===== src/rtl/pipe_hazard_ctrl_if.sv =====
// -----------------------------------------------------------------------------
// pipe_hazard_ctrl_if
// Groups the pipeline-facing signals of the hazard controller.
//   master : pipeline side. Drives the ID/EX/MEM status and reads back the
//            stall/squash controls, the bus error flag and the counters.
//   slave  : the hazard controller itself.
// Signals:
//   id_valid_i, id_rs1_addr_i, id_rs2_addr_i, id_rs1_used_i, id_rs2_used_i,
//   id_instr_jal_i                   instruction currently in ID
//   ex_valid_i, ex_dmem_rd_en_i,
//   ex_reg_wr_addr_i, ex_redirect_i  instruction currently in EX
//   mem_req_i, dmem_ack_i            data access outstanding in MEM / completion
//   if_stall_o .. mem_stall_o        hold the named pipeline register
//   if_squash_o, id_squash_o         invalidate IF-ID / ID-EX on next write
//   bus_err_o                        sticky data-memory timeout flag
//   stall_cycles_o, flush_count_o    performance counters (0 when disabled)
// -----------------------------------------------------------------------------
interface pipe_hazard_ctrl_if;
  logic        id_valid_i;
  logic [4:0]  id_rs1_addr_i;
  logic [4:0]  id_rs2_addr_i;
  logic        id_rs1_used_i;
  logic        id_rs2_used_i;
  logic        id_instr_jal_i;
  logic        ex_valid_i;
  logic        ex_dmem_rd_en_i;
  logic [4:0]  ex_reg_wr_addr_i;
  logic        ex_redirect_i;
  logic        mem_req_i;
  logic        dmem_ack_i;
  logic        if_stall_o;
  logic        id_stall_o;
  logic        ex_stall_o;
  logic        mem_stall_o;
  logic        if_squash_o;
  logic        id_squash_o;
  logic        bus_err_o;
  logic [31:0] stall_cycles_o;
  logic [31:0] flush_count_o;

  modport master (
    output id_valid_i, id_rs1_addr_i, id_rs2_addr_i, id_rs1_used_i,
           id_rs2_used_i, id_instr_jal_i, ex_valid_i, ex_dmem_rd_en_i,
           ex_reg_wr_addr_i, ex_redirect_i, mem_req_i, dmem_ack_i,
    input  if_stall_o, id_stall_o, ex_stall_o, mem_stall_o, if_squash_o,
           id_squash_o, bus_err_o, stall_cycles_o, flush_count_o
  );

  modport slave (
    input  id_valid_i, id_rs1_addr_i, id_rs2_addr_i, id_rs1_used_i,
           id_rs2_used_i, id_instr_jal_i, ex_valid_i, ex_dmem_rd_en_i,
           ex_reg_wr_addr_i, ex_redirect_i, mem_req_i, dmem_ack_i,
    output if_stall_o, id_stall_o, ex_stall_o, mem_stall_o, if_squash_o,
           id_squash_o, bus_err_o, stall_cycles_o, flush_count_o
  );
endinterface


===== src/rtl/pipe_hazard_ctrl.sv =====
// -----------------------------------------------------------------------------
// pipe_hazard_ctrl
// Hazard controller for a classic IF/ID/EX/MEM pipeline. Resolves, in priority
// order: data-memory wait stalls, EX redirects (taken branch / JALR), load-use
// hazards (one bubble) and JAL fetch squashes. A data access that stays
// unacknowledged for TIMEOUT_CYCLES cycles in MEM_WAIT sets a sticky bus error
// and releases the pipeline; the pipeline is expected to drop mem_req_i once it
// sees bus_err_o.
// Parameters:
//   TIMEOUT_CYCLES  1..255, MEM_WAIT cycles before the bus error fires.
// Ports:
//   clk    pipeline clock, rising edge
//   rst_i  asynchronous active-high reset
//   bus    pipe_hazard_ctrl_if.slave (pipeline status in, stall/squash out)
// Build option:
//   PIPE_HAZARD_PERF_CNT_EN  when defined, stall_cycles_o counts mem-stall
//   cycles and flush_count_o counts redirect flushes (both saturating);
//   otherwise both read as constant 0 and no counter flops exist.
// -----------------------------------------------------------------------------
module pipe_hazard_ctrl #(
  parameter int unsigned TIMEOUT_CYCLES = 255
) (
  input logic               clk,
  input logic               rst_i,
  pipe_hazard_ctrl_if.slave bus
);

  typedef enum logic {RUN, MEM_WAIT} state_t;

  // Value of the wait counter during the last MEM_WAIT cycle before timeout.
  localparam logic [7:0] LAST_WAIT = 8'(TIMEOUT_CYCLES - 1);

  state_t     state, state_nxt;
  logic [7:0] wait_cnt, wait_cnt_nxt;
  logic       bus_err, bus_err_nxt;
  logic       mem_stall;
  logic       load_use;

  logic if_stall, id_stall, ex_stall, mem_stall_q;
  logic if_squash, id_squash;

  // An outstanding access with no completion this cycle freezes everything.
  assign mem_stall = bus.mem_req_i && !bus.dmem_ack_i;

  // A load in EX whose result is read by the instruction in ID. x0 is never a
  // real dependency.
  assign load_use = bus.ex_valid_i && bus.ex_dmem_rd_en_i &&
                    (bus.ex_reg_wr_addr_i != 5'd0) && bus.id_valid_i &&
                    ((bus.id_rs1_used_i && (bus.id_rs1_addr_i == bus.ex_reg_wr_addr_i)) ||
                     (bus.id_rs2_used_i && (bus.id_rs2_addr_i == bus.ex_reg_wr_addr_i)));

  // NOTE: every variable driven here gets a default first, so no path can
  // leave one unassigned and infer a latch.
  always_comb begin
    state_nxt    = state;
    wait_cnt_nxt = wait_cnt;
    bus_err_nxt  = bus_err;
    case (state)
      RUN: begin
        if (mem_stall) begin
          state_nxt    = MEM_WAIT;
          wait_cnt_nxt = 8'd0;
        end
      end
      MEM_WAIT: begin
        wait_cnt_nxt = wait_cnt + 8'd1;
        if (!mem_stall) begin
          // Completed (or request withdrawn): stalls already dropped this cycle.
          state_nxt = RUN;
        end else if (wait_cnt == LAST_WAIT) begin
          // TIMEOUT_CYCLES MEM_WAIT cycles spent: give up on the access.
          state_nxt   = RUN;
          bus_err_nxt = 1'b1;
        end
      end
      default: state_nxt = RUN;
    endcase
  end

  // NOTE: sequential state uses non-blocking assignments so every flop samples
  // the pre-edge values, independent of process ordering.
  always_ff @(posedge clk or posedge rst_i) begin
    if (rst_i) begin
      state    <= RUN;
      wait_cnt <= 8'd0;
      bus_err  <= 1'b0;
    end else begin
      state    <= state_nxt;
      wait_cnt <= wait_cnt_nxt;
      bus_err  <= bus_err_nxt;
    end
  end

  // Stall/squash decode. Reset is included combinationally so the pipeline
  // registers see squash immediately, without waiting for a clock edge.
  always_comb begin
    if_stall    = 1'b0;
    id_stall    = 1'b0;
    ex_stall    = 1'b0;
    mem_stall_q = 1'b0;
    if_squash   = 1'b0;
    id_squash   = 1'b0;
    if (rst_i) begin
      if_squash = 1'b1;
      id_squash = 1'b1;
    end else if (mem_stall) begin
      if_stall    = 1'b1;
      id_stall    = 1'b1;
      ex_stall    = 1'b1;
      mem_stall_q = 1'b1;
    end else if (bus.ex_redirect_i) begin
      // EX is held during a mem-stall, so a pending redirect lands here in the
      // first free cycle.
      if_squash = 1'b1;
      id_squash = 1'b1;
    end else if (load_use) begin
      // Keep the consumer in ID and send a bubble into EX.
      if_stall  = 1'b1;
      id_squash = 1'b1;
    end else if (bus.id_instr_jal_i) begin
      // Target known in ID: drop the sequentially fetched instruction.
      if_squash = 1'b1;
    end
  end

  assign bus.if_stall_o  = if_stall;
  assign bus.id_stall_o  = id_stall;
  assign bus.ex_stall_o  = ex_stall;
  assign bus.mem_stall_o = mem_stall_q;
  assign bus.if_squash_o = if_squash;
  assign bus.id_squash_o = id_squash;
  assign bus.bus_err_o   = bus_err;

`ifdef PIPE_HAZARD_PERF_CNT_EN
  logic [31:0] stall_cycles;
  logic [31:0] flush_count;
  logic        redirect_flush;

  assign redirect_flush = !mem_stall && bus.ex_redirect_i;

  always_ff @(posedge clk or posedge rst_i) begin
    if (rst_i) begin
      stall_cycles <= 32'd0;
      flush_count  <= 32'd0;
    end else begin
      if (mem_stall && (stall_cycles != 32'hFFFF_FFFF))
        stall_cycles <= stall_cycles + 32'd1;
      if (redirect_flush && (flush_count != 32'hFFFF_FFFF))
        flush_count <= flush_count + 32'd1;
    end
  end

  assign bus.stall_cycles_o = stall_cycles;
  assign bus.flush_count_o  = flush_count;
`else
  assign bus.stall_cycles_o = 32'd0;
  assign bus.flush_count_o  = 32'd0;
`endif

endmodule

===== src/flat_wrapper.sv =====
// flat-port wrapper written by rule: the top's interface ports become plain ports
module pipe_hazard_ctrl_flat 
#(
  parameter int unsigned TIMEOUT_CYCLES = 255
)
  (clk, rst_i, bus_id_valid_i, bus_id_rs1_addr_i, bus_id_rs2_addr_i, bus_id_rs1_used_i, bus_id_rs2_used_i, bus_id_instr_jal_i, bus_ex_valid_i, bus_ex_dmem_rd_en_i, bus_ex_reg_wr_addr_i, bus_ex_redirect_i, bus_mem_req_i, bus_dmem_ack_i, bus_if_stall_o, bus_id_stall_o, bus_ex_stall_o, bus_mem_stall_o, bus_if_squash_o, bus_id_squash_o, bus_bus_err_o, bus_stall_cycles_o, bus_flush_count_o);
  pipe_hazard_ctrl_if bus_i ();
  input logic clk;
  input logic rst_i;
  input wire logic [$bits(bus_i.id_valid_i)-1:0] bus_id_valid_i;
  input wire logic [$bits(bus_i.id_rs1_addr_i)-1:0] bus_id_rs1_addr_i;
  input wire logic [$bits(bus_i.id_rs2_addr_i)-1:0] bus_id_rs2_addr_i;
  input wire logic [$bits(bus_i.id_rs1_used_i)-1:0] bus_id_rs1_used_i;
  input wire logic [$bits(bus_i.id_rs2_used_i)-1:0] bus_id_rs2_used_i;
  input wire logic [$bits(bus_i.id_instr_jal_i)-1:0] bus_id_instr_jal_i;
  input wire logic [$bits(bus_i.ex_valid_i)-1:0] bus_ex_valid_i;
  input wire logic [$bits(bus_i.ex_dmem_rd_en_i)-1:0] bus_ex_dmem_rd_en_i;
  input wire logic [$bits(bus_i.ex_reg_wr_addr_i)-1:0] bus_ex_reg_wr_addr_i;
  input wire logic [$bits(bus_i.ex_redirect_i)-1:0] bus_ex_redirect_i;
  input wire logic [$bits(bus_i.mem_req_i)-1:0] bus_mem_req_i;
  input wire logic [$bits(bus_i.dmem_ack_i)-1:0] bus_dmem_ack_i;
  output wire logic [$bits(bus_i.if_stall_o)-1:0] bus_if_stall_o;
  output wire logic [$bits(bus_i.id_stall_o)-1:0] bus_id_stall_o;
  output wire logic [$bits(bus_i.ex_stall_o)-1:0] bus_ex_stall_o;
  output wire logic [$bits(bus_i.mem_stall_o)-1:0] bus_mem_stall_o;
  output wire logic [$bits(bus_i.if_squash_o)-1:0] bus_if_squash_o;
  output wire logic [$bits(bus_i.id_squash_o)-1:0] bus_id_squash_o;
  output wire logic [$bits(bus_i.bus_err_o)-1:0] bus_bus_err_o;
  output wire logic [$bits(bus_i.stall_cycles_o)-1:0] bus_stall_cycles_o;
  output wire logic [$bits(bus_i.flush_count_o)-1:0] bus_flush_count_o;
  assign bus_i.id_valid_i = bus_id_valid_i;
  assign bus_i.id_rs1_addr_i = bus_id_rs1_addr_i;
  assign bus_i.id_rs2_addr_i = bus_id_rs2_addr_i;
  assign bus_i.id_rs1_used_i = bus_id_rs1_used_i;
  assign bus_i.id_rs2_used_i = bus_id_rs2_used_i;
  assign bus_i.id_instr_jal_i = bus_id_instr_jal_i;
  assign bus_i.ex_valid_i = bus_ex_valid_i;
  assign bus_i.ex_dmem_rd_en_i = bus_ex_dmem_rd_en_i;
  assign bus_i.ex_reg_wr_addr_i = bus_ex_reg_wr_addr_i;
  assign bus_i.ex_redirect_i = bus_ex_redirect_i;
  assign bus_i.mem_req_i = bus_mem_req_i;
  assign bus_i.dmem_ack_i = bus_dmem_ack_i;
  assign bus_if_stall_o = bus_i.if_stall_o;
  assign bus_id_stall_o = bus_i.id_stall_o;
  assign bus_ex_stall_o = bus_i.ex_stall_o;
  assign bus_mem_stall_o = bus_i.mem_stall_o;
  assign bus_if_squash_o = bus_i.if_squash_o;
  assign bus_id_squash_o = bus_i.id_squash_o;
  assign bus_bus_err_o = bus_i.bus_err_o;
  assign bus_stall_cycles_o = bus_i.stall_cycles_o;
  assign bus_flush_count_o = bus_i.flush_count_o;
  pipe_hazard_ctrl #(.TIMEOUT_CYCLES(TIMEOUT_CYCLES)) u_core (.clk(clk), .rst_i(rst_i), .bus(bus_i));
endmodule

===== config.mk =====
export PLATFORM = ihp-sg13g2
export DESIGN_NAME = pipe_hazard_ctrl_flat
export DESIGN_NICKNAME = d
export VERILOG_FILES = /design/src/rtl/pipe_hazard_ctrl_if.sv /design/src/rtl/pipe_hazard_ctrl.sv /design/src/flat_wrapper.sv
export SDC_FILE = /design/constraint.sdc
export NUM_CORES = 1
export LEC_CHECK = 0
export BUFFER_PORTS_ARGS = -buffer_cell sg13g2_buf_1
export CORE_MARGIN = 22
export CORE_UTILIZATION = 40
export CTS_CLUSTER_DIAMETER = 80
export CTS_CLUSTER_SIZE = 5
export DETAILED_ROUTE_END_ITERATION = 16
export PLACE_DENSITY = 0.85
export SLEW_MARGIN = 5
export SYNTH_ARGS = -nofsm -noshare
export SYNTH_HDL_FRONTEND = slang
export SYNTH_SLANG_ARGS = --single-unit

===== constraint.sdc =====
create_clock -name clk -period 1.3 [get_ports clk]
set_clock_uncertainty 0.2 [all_clocks]
set_input_delay 0.325 -clock clk [delete_from_list [all_inputs] [get_ports clk]]
set_output_delay 0.325 -clock clk [all_outputs]
set_load 0.01 [all_outputs]

# --- Yosys cells after proc, flatten, opt, wreduce, memory -nomap -nowiden ---
# Cells that the tools add are included.
totals:
  regBits: 10
  input_bits: 26
  output_inout_bits: 71
  wordCells: 39
op_classes:
  addsub: 1
  n_eq_ne: 4
  mux: 19
  n_bitwise: 1
  reduce_logical: 11
ops:
  columns: ["operator", "n"]
  rows:
  - ["1-bit two-way mux", 16]
  - ["8-bit case mux with 2 select lines", 1]
  - ["5-bit equality test", 2]
  - ["8-bit by 1-bit adder with 8-bit output, second input constant", 1]
  - ["8-bit equality test, second input constant", 1]
  - ["8-bit two-way mux", 1]
  - ["1-bit logical AND", 7]
  - ["5-bit nonzero test", 1]
  - ["3-bit AND reduction", 1]
  - ["2-bit by 1-bit != test with 1-bit output, second input constant", 1]
  - ["1-bit case mux with 2 select lines", 1]
  - ["1-bit zero test", 1]
  - ["1-bit logical OR", 1]
  - ["1-bit inverter", 1]

# --- Depth between registers and ports, before layout ---
# Gate-level depths: netlist (run 1).
logic_depth:
  depth_word: 8
  mapped_depth: 6
  ltp_nobuf: 5

# --- Worst setup path after synthesis (run 1) ---
# Ideal clock, no wire load.
synth_timing:
  path_kind: "input to output"
  startpoint: "input port bus_ex_reg_wr_addr_i[4]"
  endpoint: "output port bus_id_squash_o"
  arrival_time_ps: 869
  required_ps: 775
  path_slack_ps: -94
  cell_stages: 5
  path_cell_list: "xor2_1 -> nor4_1 -> a22oi_1 -> nand2b_1 -> a21oi_1"
synth_via:
  elab_chain_len: 8
  word_cells_on_any_way: 13
synth_rtl:
  columns: ["element", "line", "text"]
  rows:
  - ["start: declaration", "flat_wrapper.sv:18", "input wire logic [$bits(bus_i.ex_reg_wr_addr_i)-1:0] bus_ex_reg_wr_addr_i;"]
  - ["5-bit equality test, or another cell as far along", "pipe_hazard_ctrl.sv:49", "((bus.id_rs1_used_i && (bus.id_rs1_addr_i == bus.ex_reg_wr_addr_i)) ||"]
  - ["1-bit logical AND (on tied branches)", "pipe_hazard_ctrl.sv:49, pipe_hazard_ctrl.sv:47, pipe_hazard_ctrl.sv:50", null]
  - ["1-bit logical OR / 1-bit logical AND (equally long branches)", "pipe_hazard_ctrl.sv:49, pipe_hazard_ctrl.sv:48", null]
  - ["1-bit logical AND (*)", "pipe_hazard_ctrl.sv:48", "(bus.ex_reg_wr_addr_i != 5'd0) && bus.id_valid_i &&"]
  - ["1-bit two-way mux (*)", "pipe_hazard_ctrl.sv:116", "end else if (load_use) begin"]
  - ["1-bit two-way mux (*)", "pipe_hazard_ctrl.sv:111", "end else if (bus.ex_redirect_i) begin"]
  - ["1-bit two-way mux (*)", "pipe_hazard_ctrl.sv:106", "end else if (mem_stall) begin"]
  - ["1-bit two-way mux (*)", "pipe_hazard_ctrl.sv:103", "if (rst_i) begin"]
  - ["end: declaration", "flat_wrapper.sv:27", "output wire logic [$bits(bus_i.id_squash_o)-1:0] bus_id_squash_o;"]
# Every way passes the cells marked *; elsewhere a longest branch is shown, timed or not.

# --- Worst setup path after layout (run 1) ---
layout_timing:
  startpoint: "input port bus_ex_reg_wr_addr_i[1]"
  endpoint: "output port bus_id_squash_o"
# Same word-level chain as after synthesis.

==> results.txt, run 1 <==
endpoint of the most critical register-to-register path - u_core.wait_cnt[5]$_DFFE_PP0P_
number of max-fanout violations in the final report - 0
worst slack, placed - -329.4 ps
post-route setup TNS - -803.0 ps
half-perimeter wire length after detailed placement - 4.162 mm
synthesized netlist cell count - 150
number of endpoints failing setup at the final stage - 3
initial core utilization - 0.4100
Slew Limit Headroom - 0.9190
P&R area growth vs syn - 34.54%
number of distinct library cells after synthesis - 24
failing checks - setup timing
flops & latches, synth - 10
number of buffers inserted during clock tree synthesis - 3
netlist area before placement - 1707 um^2
CP Capture Point - bus_id_squash_o
largest voltage drop on the vdd net - 2.183 mV
TritonCTS clock tree - done
number of remaining DRC errors - 0
fin cells - 195
Worst setup SP type - input pin
worst hold margin - 89.08 ps
Setup Crit Path Kind - in2out
floorplan die height - 109.3 um
RSZ-0062 raised after global routing - true
Post-layout nets - 223
top-level port count - 97
number of DRC violations after detailed-routing iteration 0 - 45
area of the core - 4164 um^2
register-to-register setup slack - 130 ps
sum of routed wire segments on Metal2 - 2.710 mm
total via count after detailed routing - 820
cell-by-cell listing of the critical path - buf_16 -> xor2_1 -> nor4_2 -> a22oi_1 -> nand2b_1 -> a21oi_2 -> buf_2
DP Cell Count - 190
number of buffers inserted by port buffering - 32
latest clock arrival within the worst-skew pair - 160 ps
Antenna Diode Count - 0
element type at the critical path end - primary output
Hold Violations, Final - 0
origin of the worst setup path - bus_ex_reg_wr_addr_i[1]
die span in x - 109.3 um
max capacitance violation total - 0
path type of the worst min-delay path - reg2reg
power consumption - 0.0007285 W
Metal3 routing resource usage after global routing - 0.08596
post-synthesis sequential area ratio - 0.2869
Routability Congestion - 0.6323
number of global-route vias before repair - 872
maximum fanout along the worst path - 3
final wirelength - 4.916 mm
leakage power total - 130.2 nW
pin count of the biggest net entering global routing - 8
Ys Warns - 1
Slowest-stage cell, CP - sg13g2_nor4_2
proportion of layout cells with a drive suffix above 1 - 0.1179
detailed-routed wire length on Metal4 - 40 um
overflow left after global routing - 0
peak per-stage delay on the critical path - 150 ps
final worst path period share - 1.218
post-route minimum period - 1583 ps
Storage cell area - 489.9 um^2
average detailed-routed wire length per instance - 25.21 um
Clock H-tree levels - 1
outcome - complete, but fails checks
Taps Inserted - 0
GR Layer Usage Metal2 - 0.1329
logic depth of the worst register-to-register path - 6
CTS clk-pin slew, worst paths - 60 ps
first-pass GRT wire length - 6.703 mm
global routing usage on Metal4 - 0
footprint of the multi-input gates - 711.2 um^2
WP data arrival - 1060 ps
maximum count of clock buffers along a single path - 2
total of fill cells in the finished design - 235
peak-usage layer in the global routing report - Metal2
FP Rows - 17
die area - 11950 um^2
ratio of total power to cell area - 317.1 nW/um^2
startpoint of the lowest-slack register-to-register path - u_core.wait_cnt[1]$_DFFE_PP0P_
antenna violations before repair - 0
number of detailed-route iterations in the first pass - 4
clk sink count - 10
Data required, critical path - 770 ps
final setup margin - -283.4 ps
number of pins exceeding their max-slew limit in the final report - 0
Avg Inst Size Synth - 11.38 um^2
Worst-Margin Slew - 203.0 ps
antenna viol nets, final - 0
Root Buffer Master - sg13g2_buf_2
peak clock frequency supported by timing - 631.6 MHz
total global routing track utilization - 0.05322
average via count per standard cell - 4.205
routed wire length on Metal3 - 2.165 mm
-- kinds of logic after synthesis --
kind of cell,count (synthesis),share of synthesized area
AOI/OAI and AO/OA,21,0.1243
buffers and inverters,73,0.3156
other,1,0.004251
xor gates and xnor gates,11,0.09352
and+or+nand+nor,34,0.1753
DFF,10,0.2869
-- placed cells by master, fill, tap and decap left out --
master	instances
sg13g2_a21o_1	4
sg13g2_a21oi_1	4
sg13g2_a21oi_2	1
sg13g2_a221oi_1	1
sg13g2_a22oi_1	1
sg13g2_and2_1	2
sg13g2_and3_1	1
sg13g2_buf_1	33
sg13g2_buf_16	3
sg13g2_buf_2	7
sg13g2_buf_8	7
sg13g2_dfrbpq_1	10
sg13g2_inv_1	5
sg13g2_nand2_1	5
sg13g2_nand2b_1	3
sg13g2_nand2b_2	1
sg13g2_nand3_1	5
sg13g2_nand4_1	2
sg13g2_nor2_1	6
sg13g2_nor2_2	2
sg13g2_nor2b_1	1
sg13g2_nor3_1	1
sg13g2_nor4_1	2
sg13g2_nor4_2	2
sg13g2_o21ai_1	10
sg13g2_or2_1	1
sg13g2_tielo	64
sg13g2_xnor2_1	3
sg13g2_xor2_1	8
-- final cells by class --
| class | instances | area share |
|---|---|---|
| clock buffers | 3 | 0.01185 |
| inverters | 5 | 0.01185 |
| multi-input cells | 66 | 0.3096 |
| flip-flops and latches | 10 | 0.2133 |
| tie cells | 64 | 0.2022 |
| repair buffers | 47 | 0.2512 |
-- registers in the layout (all words and copies together), names as in the netlist --
name,cells
u_core.bus.bus_err_o,1
u_core.wait_cnt,8
u_core.state,1
-- synth_stat cells, drive strengths merged --
cell type | number | area share
nand3 | 5 | 0.027
inv | 5 | 0.016
buf | 68 | 0.30
a21o | 4 | 0.030
a21oi | 5 | 0.027
nor2 | 8 | 0.034
and3 | 1 | 0.0074
xnor2 | 3 | 0.026
nand4 | 2 | 0.013
tielo | 1 | 0.0043
or2 | 1 | 0.0053
nor3 | 1 | 0.0053
dfrbpq | 10 | 0.29
o21ai | 10 | 0.053
and2 | 2 | 0.011
nor4 | 4 | 0.026
a22oi | 1 | 0.0064
nand2b | 4 | 0.021
a221oi | 1 | 0.0085
nand2 | 5 | 0.021
nor2b | 1 | 0.0053
xor2 | 8 | 0.068
-- repair_timing --
action                                  CTS  global route
endpoints found under the setup margin    6             6
gates resized for setup                  13            18
hold buffers                              0             0
pin swaps                                11            13
setup buffers                             1             1
endpoints found under the hold margin     0             0
-- worst min-delay path by stage --
stage / from / end / slack, ps / cells after the start
3_5_place_dp: u_core.bus.bus_err_o$_DFFE_PP0P_ / u_core.bus.bus_err_o$_DFFE_PP0P_ / 80 / 1
4_1_cts: u_core.bus.bus_err_o$_DFFE_PP0P_ / u_core.bus.bus_err_o$_DFFE_PP0P_ / 90 / 1
2_1_floorplan: u_core.wait_cnt[2]$_DFFE_PP0P_ / u_core.wait_cnt[2]$_DFFE_PP0P_ / 80 / 1
6_report: u_core.bus.bus_err_o$_DFFE_PP0P_ / u_core.bus.bus_err_o$_DFFE_PP0P_ / 90 / 1
3_3_place_gp: u_core.bus.bus_err_o$_DFFE_PP0P_ / u_core.bus.bus_err_o$_DFFE_PP0P_ / 70 / 1
5_1_grt: u_core.bus.bus_err_o$_DFFE_PP0P_ / u_core.bus.bus_err_o$_DFFE_PP0P_ / 110 / 1
-- worst max-delay path: cells and delay by family --
family,cells,cell delay [ps]
xor gates and xnor gates,1,110
AOI/OAI and AO/OA,2,190
buffers and inverters,2,150
and+or+nand+nor,2,270
-- metal layers --
metal	vias up	part of all wire
Metal1	459	-
Metal2	349	0.55
Metal3	12	0.44
Metal4	0	0.0081
Metal5	-	0
-- report_power, final --
group / total, W / switching (W) / internal (W)
Sequential: 0.000438 / 0.00000857 / 0.000429
Clock: 0.000110 / 0.0000644 / 0.0000460
Combinational: 0.000180 / 0.000103 / 0.0000773
-- metrics by stage --
step	instance area, um^2	util
6_report	2297	0.5516
5_1_grt	2297	0.5516
4_1_cts	2081	0.4998
3_5_place_dp	1987	0.4771
3_3_place_gp	1987	0.4771
2_1_floorplan	2170	-
No activity file was read; power rests on OpenSTA's default activity.
==> inputs of run 2 (changes only) <==
Settings changed: GPL_TIMING_DRIVEN set to 0.
==> run 2 against run 1 <==
  * Fmax is 0.31% lower
  * Largest power group unchanged
  * The flow still finishes with violations (setup timing)
  * Total power is 4.2% higher
  * Clock-buffer cell count stayed put
  * Highest routed layer is now Metal5
  * Clock power hardly changed
==> results.txt, run 2 (synthesis results as in run 1) <==
outcome - complete, but fails checks
failing checks - setup timing
final setup margin - -288.4 ps
commonest cells after routing, fill and taps aside - sg13g2_buf_1, sg13g2_tielo, sg13g2_buf_2, sg13g2_o21ai_1
portion of total power attributed to sequential cells - 0.582
pin count of the biggest net entering global routing - 9
element type at the critical path end - primary output
Post-layout nets - 281
end-of-flow core utilization - 0.6397
worst slack, placed - -368.5 ps
total global routing track utilization - 0.05666
number of buffers inserted during clock tree synthesis - 3
number of pins exceeding their max-slew limit in the final report - 0
antenna viol nets, final - 0
number of detailed-route iterations in the first pass - 4
largest voltage drop on the vdd net - 2.094 mV
detailed-routed wire length on Metal4 - 187 um
antenna violations before repair - 0
die area - 11950 um^2
Hold Violations, Final - 0
register-to-register setup slack - 50 ps
WP data arrival - 1060 ps
area of the core - 4164 um^2
first-pass GRT wire length - 7.027 mm
number of max-fanout violations in the final report - 0
Data required, critical path - 770 ps
peak clock frequency supported by timing - 629.6 MHz
fin cells - 253
total via count after detailed routing - 1033
CP Capture Point - bus_id_squash_o
worst hold margin - 88.59 ps
Hold Buf Count CTS - 0
Slew Limit Headroom - 0.8922
fraction of power spent switching nets - 0.2441
initial core utilization - 0.4100
Setup Crit Path Kind - in2out
number of global-route vias before repair - 922
ratio of total power to cell area - 285.1 nW/um^2
flip-flop count of the largest register after layout - 8
final wirelength - 5.538 mm
routed wire length on Metal3 - 2.491 mm
startpoint of the lowest-slack register-to-register path - u_core.wait_cnt[0]$_DFFE_PP0P_
top-level port count - 97
floorplan die height - 109.3 um
Power Internal - 0.0005739 W
Routability Congestion - 0.6320
logic depth of the worst register-to-register path - 6
Taps Inserted - 0
DP Cell Count - 247
Worst-Margin Slew - 270.2 ps
Worst setup SP type - input pin
die span in x - 109.3 um
switching power summed over all nets - 0.0001854 W
maximum count of clock buffers along a single path - 2
half-perimeter wire length after detailed placement - 4.349 mm
TritonCTS clock tree - done
latest clock arrival within the worst-skew pair - 160 ps
maximum fanout along the worst path - 2
number of remaining DRC errors - 0
number of buffers inserted by port buffering - 32
P&R area growth vs syn - 56.00%
Clock H-tree levels - 1
path type of the worst min-delay path - reg2reg
Root Buffer Master - sg13g2_buf_2
CTS clk-pin slew, worst paths - 60 ps
number of endpoints failing setup at the final stage - 3
final worst path period share - 1.222
origin of the worst setup path - bus_id_rs2_addr_i[2]
average detailed-routed wire length per instance - 21.89 um
proportion of layout cells with a drive suffix above 1 - 0.1028
clk sink count - 10
average via count per standard cell - 4.083
leakage power total - 110.9 nW
combinational group share of total power - 0.277
FP Rows - 17
post-route minimum period - 1588 ps
overflow left after global routing - 0
sum of routed wire segments on Metal2 - 2.857 mm
register containing the most flip-flops in the final layout - u_core.wait_cnt
max capacitance violation total - 0
RSZ-0062 raised after global routing - true
commonest non-fill, non-tap cell in the layout - sg13g2_buf_1
endpoint of the most critical register-to-register path - u_core.wait_cnt[6]$_DFFE_PP0P_
Antenna Diode Count - 0
number of DRC violations after detailed-routing iteration 0 - 107
clock power share - 0.141
-- run 2: repair_timing --
item                                    in CTS  in global routing
pin swaps                                    8                  8
resized for setup                           14                 15
endpoints found under the setup margin       6                  8
setup buffers                                2                  1
-- run 2: area by class of cell --
| cell class | count | area [um^2] |
|---|---|---|
| fill | 214 | 1501 |
| multi-input combinational | 66 | 707.6 |
| buffer | 68 | 511.7 |
| sequential | 10 | 493.5 |
| tie | 64 | 464.5 |
| timing repair buffer | 37 | 431.8 |
| clock buffer | 3 | 27.22 |
| inverter | 5 | 27.22 |
-- run 2: critical path: stages --
cell	delay, ps
sg13g2_buf_16	60
sg13g2_xor2_1	110
sg13g2_nor4_2	160
sg13g2_a22oi_1	120
sg13g2_nand2b_1	120
sg13g2_a21oi_2	70
sg13g2_buf_2	90
-- run 2: routing by layer --
layer,global-route usage,up-vias,share of wire
Metal5,0,-,0.00036
Metal4,0,2,0.034
Metal3,0.09250,23,0.45
Metal2,0.1401,436,0.52
Metal1,-,572,-
-- run 2: power by group through the flow --
stage | sequential, W | clock, W | combinational [W]
after floorplan | 0.000444 | 0 | 0.000121
after global placement | 0.000446 | 0 | 0.000153
after detailed placement | 0.000446 | 0 | 0.000156
after CTS | 0.000439 | 0.000110 | 0.000167
after global routing | 0.000442 | 0.000122 | 0.000232
final | 0.000442 | 0.000107 | 0.000210
-- run 2: metrics by stage --
step | power [W] | setup TNS, ps | cell area [um^2]
6_report | 0.0007593 | -822.1 | 2664
2_1_floorplan | 0.0005647 | -165.9 | 2170
3_5_place_dp | 0.0006023 | -1356 | 2417
3_3_place_gp | 0.0005991 | -1209 | 2402
5_1_grt | 0.0007954 | -1061 | 2664
4_1_cts | 0.0007163 | -816.6 | 2520
-- run 2: worst min-delay path by stage --
stage | slack [ps] | depth (start not counted) | start | to
CTS | 90 | 1 | u_core.bus.bus_err_o$_DFFE_PP0P_ | u_core.bus.bus_err_o$_DFFE_PP0P_
detailed placement | 70 | 1 | u_core.bus.bus_err_o$_DFFE_PP0P_ | u_core.bus.bus_err_o$_DFFE_PP0P_
global placement | 70 | 1 | u_core.bus.bus_err_o$_DFFE_PP0P_ | u_core.bus.bus_err_o$_DFFE_PP0P_
finish | 90 | 1 | u_core.bus.bus_err_o$_DFFE_PP0P_ | u_core.bus.bus_err_o$_DFFE_PP0P_
floorplan | 80 | 1 | u_core.wait_cnt[2]$_DFFE_PP0P_ | u_core.wait_cnt[2]$_DFFE_PP0P_
global route | 100 | 1 | u_core.bus.bus_err_o$_DFFE_PP0P_ | u_core.bus.bus_err_o$_DFFE_PP0P_
==> inputs of run 3 (changes only) <==
Settings changed: HOLD_SLACK_MARGIN set to 0.03, SLEW_MARGIN 5 to 20, TNS_END_PERCENT set to 10.
==> run 3 against run 2 <==
  * The flow still finishes with violations (setup timing)
  * Fmax down 1.1%
  * Worst hold slack worse by 3.0 ps
  * Final cell count shrank 0.40%
  * Sequential power is essentially flat
  * Critical path depth is the same
  * Global-route usage grew 0.50 points
  * Flip-flop and latch count is the same
  * Core utilization up 1.6 points
  * Largest power group unchanged
==> results.txt, run 3 (synthesis results as in run 1) <==
area of the core - 4164 um^2
total global routing track utilization - 0.06164
latest clock arrival within the worst-skew pair - 150 ps
pin count of the biggest net entering global routing - 9
endpoint of the most critical register-to-register path - u_core.wait_cnt[7]$_DFFE_PP0P_
ratio of total power to cell area - 279.6 nW/um^2
P&R area growth vs syn - 59.94%
first-pass GRT wire length - 7.711 mm
Slew Limit Headroom - 0.8883
number of buffers inserted during clock tree synthesis - 3
number of global-route vias before repair - 982
Post-layout nets - 280
Storage cell area - 491.7 um^2
Taps Inserted - 0
RSZ-0062 raised after global routing - true
peak clock frequency supported by timing - 622.9 MHz
maximum fanout along the worst path - 2
final worst path period share - 1.235
overflow left after global routing - 0
Hold Buf Count CTS - 0
average via count per standard cell - 4.087
failing checks - setup timing
worst slack, placed - -330.2 ps
Routability Congestion - 0.6337
logic depth of the worst register-to-register path - 6
number of endpoints failing setup at the final stage - 5
fin cells - 252
commonest non-fill, non-tap cell in the layout - sg13g2_buf_1
DP Cell Count - 247
Worst setup SP type - input pin
final wirelength - 5.699 mm
Root Buffer Master - sg13g2_buf_2
flip-flop count of the largest register after layout - 8
Setup Crit Path Kind - in2out
number of max-fanout violations in the final report - 0
proportion of layout cells with a drive suffix above 1 - 0.1111
end-of-flow core utilization - 0.6558
footprint of the multi-input gates - 733.0 um^2
CTS clk-pin slew, worst paths - 50 ps
element type at the critical path end - primary output
FP Rows - 17
final setup margin - -305.5 ps
Clock H-tree levels - 1
top-level port count - 97
Hold Violations, Final - 0
clk sink count - 10
max capacitance violation total - 0
WP data arrival - 1080 ps
Worst-Margin Slew - 280.1 ps
largest voltage drop on the vdd net - 3.952 mV
number of remaining DRC errors - 0
antenna violations before repair - 0
post-route setup TNS - -916.5 ps
total of fill cells in the finished design - 212
post-route minimum period - 1605 ps
maximum count of clock buffers along a single path - 2
number of pins exceeding their max-slew limit in the final report - 0
TritonCTS clock tree - done
antenna viol nets, final - 0
origin of the worst setup path - bus_id_rs2_addr_i[0]
total via count after detailed routing - 1030
outcome - complete, but fails checks
CP Capture Point - bus_id_squash_o
number of DRC violations after detailed-routing iteration 0 - 79
number of detailed-route iterations in the first pass - 4
die span in x - 109.3 um
initial core utilization - 0.4100
register containing the most flip-flops in the final layout - u_core.wait_cnt
commonest cells after routing, fill and taps aside - sg13g2_buf_1, sg13g2_tielo, sg13g2_buf_2, sg13g2_o21ai_1, sg13g2_dfrbpq_1
leakage power total - 107.0 nW
half-perimeter wire length after detailed placement - 4.408 mm
Data required, critical path - 770 ps
floorplan die height - 109.3 um
Antenna Diode Count - 0
path type of the worst min-delay path - reg2reg
startpoint of the lowest-slack register-to-register path - u_core.wait_cnt[1]$_DFFE_PP0P_
die area - 11950 um^2
register-to-register setup slack - 20 ps
number of buffers inserted by port buffering - 32
average detailed-routed wire length per instance - 22.62 um
hold path cells - 1
==> run 3: cell types whose count changed in the layout (fill, tap and decap cells not counted), sizes merged <==
cell,delta
buf,-1
==> run 3: worst min path at each step <==
stage / from / to / slack, ps
5_1_grt: u_core.bus.bus_err_o$_DFFE_PP0P_ / u_core.bus.bus_err_o$_DFFE_PP0P_ / 110
3_3_place_gp: u_core.bus.bus_err_o$_DFFE_PP0P_ / u_core.bus.bus_err_o$_DFFE_PP0P_ / 70
6_report: u_core.bus.bus_err_o$_DFFE_PP0P_ / u_core.bus.bus_err_o$_DFFE_PP0P_ / 90
4_1_cts: u_core.bus.bus_err_o$_DFFE_PP0P_ / u_core.bus.bus_err_o$_DFFE_PP0P_ / 90
2_1_floorplan: u_core.wait_cnt[2]$_DFFE_PP0P_ / u_core.wait_cnt[2]$_DFFE_PP0P_ / 80
3_5_place_dp: u_core.bus.bus_err_o$_DFFE_PP0P_ / u_core.bus.bus_err_o$_DFFE_PP0P_ / 70
==> run 3: area by class of cell <==
type,instances,share of cell area
Clock buffer,3,0.009967
Tie cell,64,0.1701
Sequential cell,10,0.1801
Timing Repair Buffer,36,0.1741
Inverter,5,0.009967
Buffer,68,0.1874
Multi-Input combinational cell,66,0.2684
==> run 3: per-stage QoR <==
step	total power [W]	hold slack, ps	area (um^2)
after floorplan	0.0005647	82.98	2170
after global placement	0.0005996	72.00	2402
after detailed placement	0.0006028	73.54	2417
after CTS	0.0007272	89.09	2602
after global routing	0.0007980	106.1	2731
final	0.0007636	85.63	2731
==> run 3: what timing repair did <==
item | CTS | global route
setup buffers | 0 | 2
gates resized for setup | 21 | 13
cloned | 0 | 0
setup endpoints to repair | 7 | 9
pin swaps | 7 | 5
==> run 3: power breakdown <==
part	internal (W)	switching (W)
sequential	0.000431	0.0000107
clock	0.0000458	0.0000575
combinational	0.000102	0.000116
==> run 3: critical path, stage by stage <==
cell and delay [ps]:
sg13g2_buf_2 60, sg13g2_xor2_1 100, sg13g2_nor4_2 170, sg13g2_a22oi_1 140, sg13g2_nand2b_1 120, sg13g2_a21oi_2 60, sg13g2_buf_2 90
==> run 3: layer usage <==
layer | track usage | wire length [um] | vias to the layer above
Metal3 | 0.09637 | 2508 | 30
Metal5 | 0 | 0 | -
Metal4 | 0.002007 | 181 | 0
Metal2 | 0.1562 | 3008 | 426
Metal1 | - | - | 574
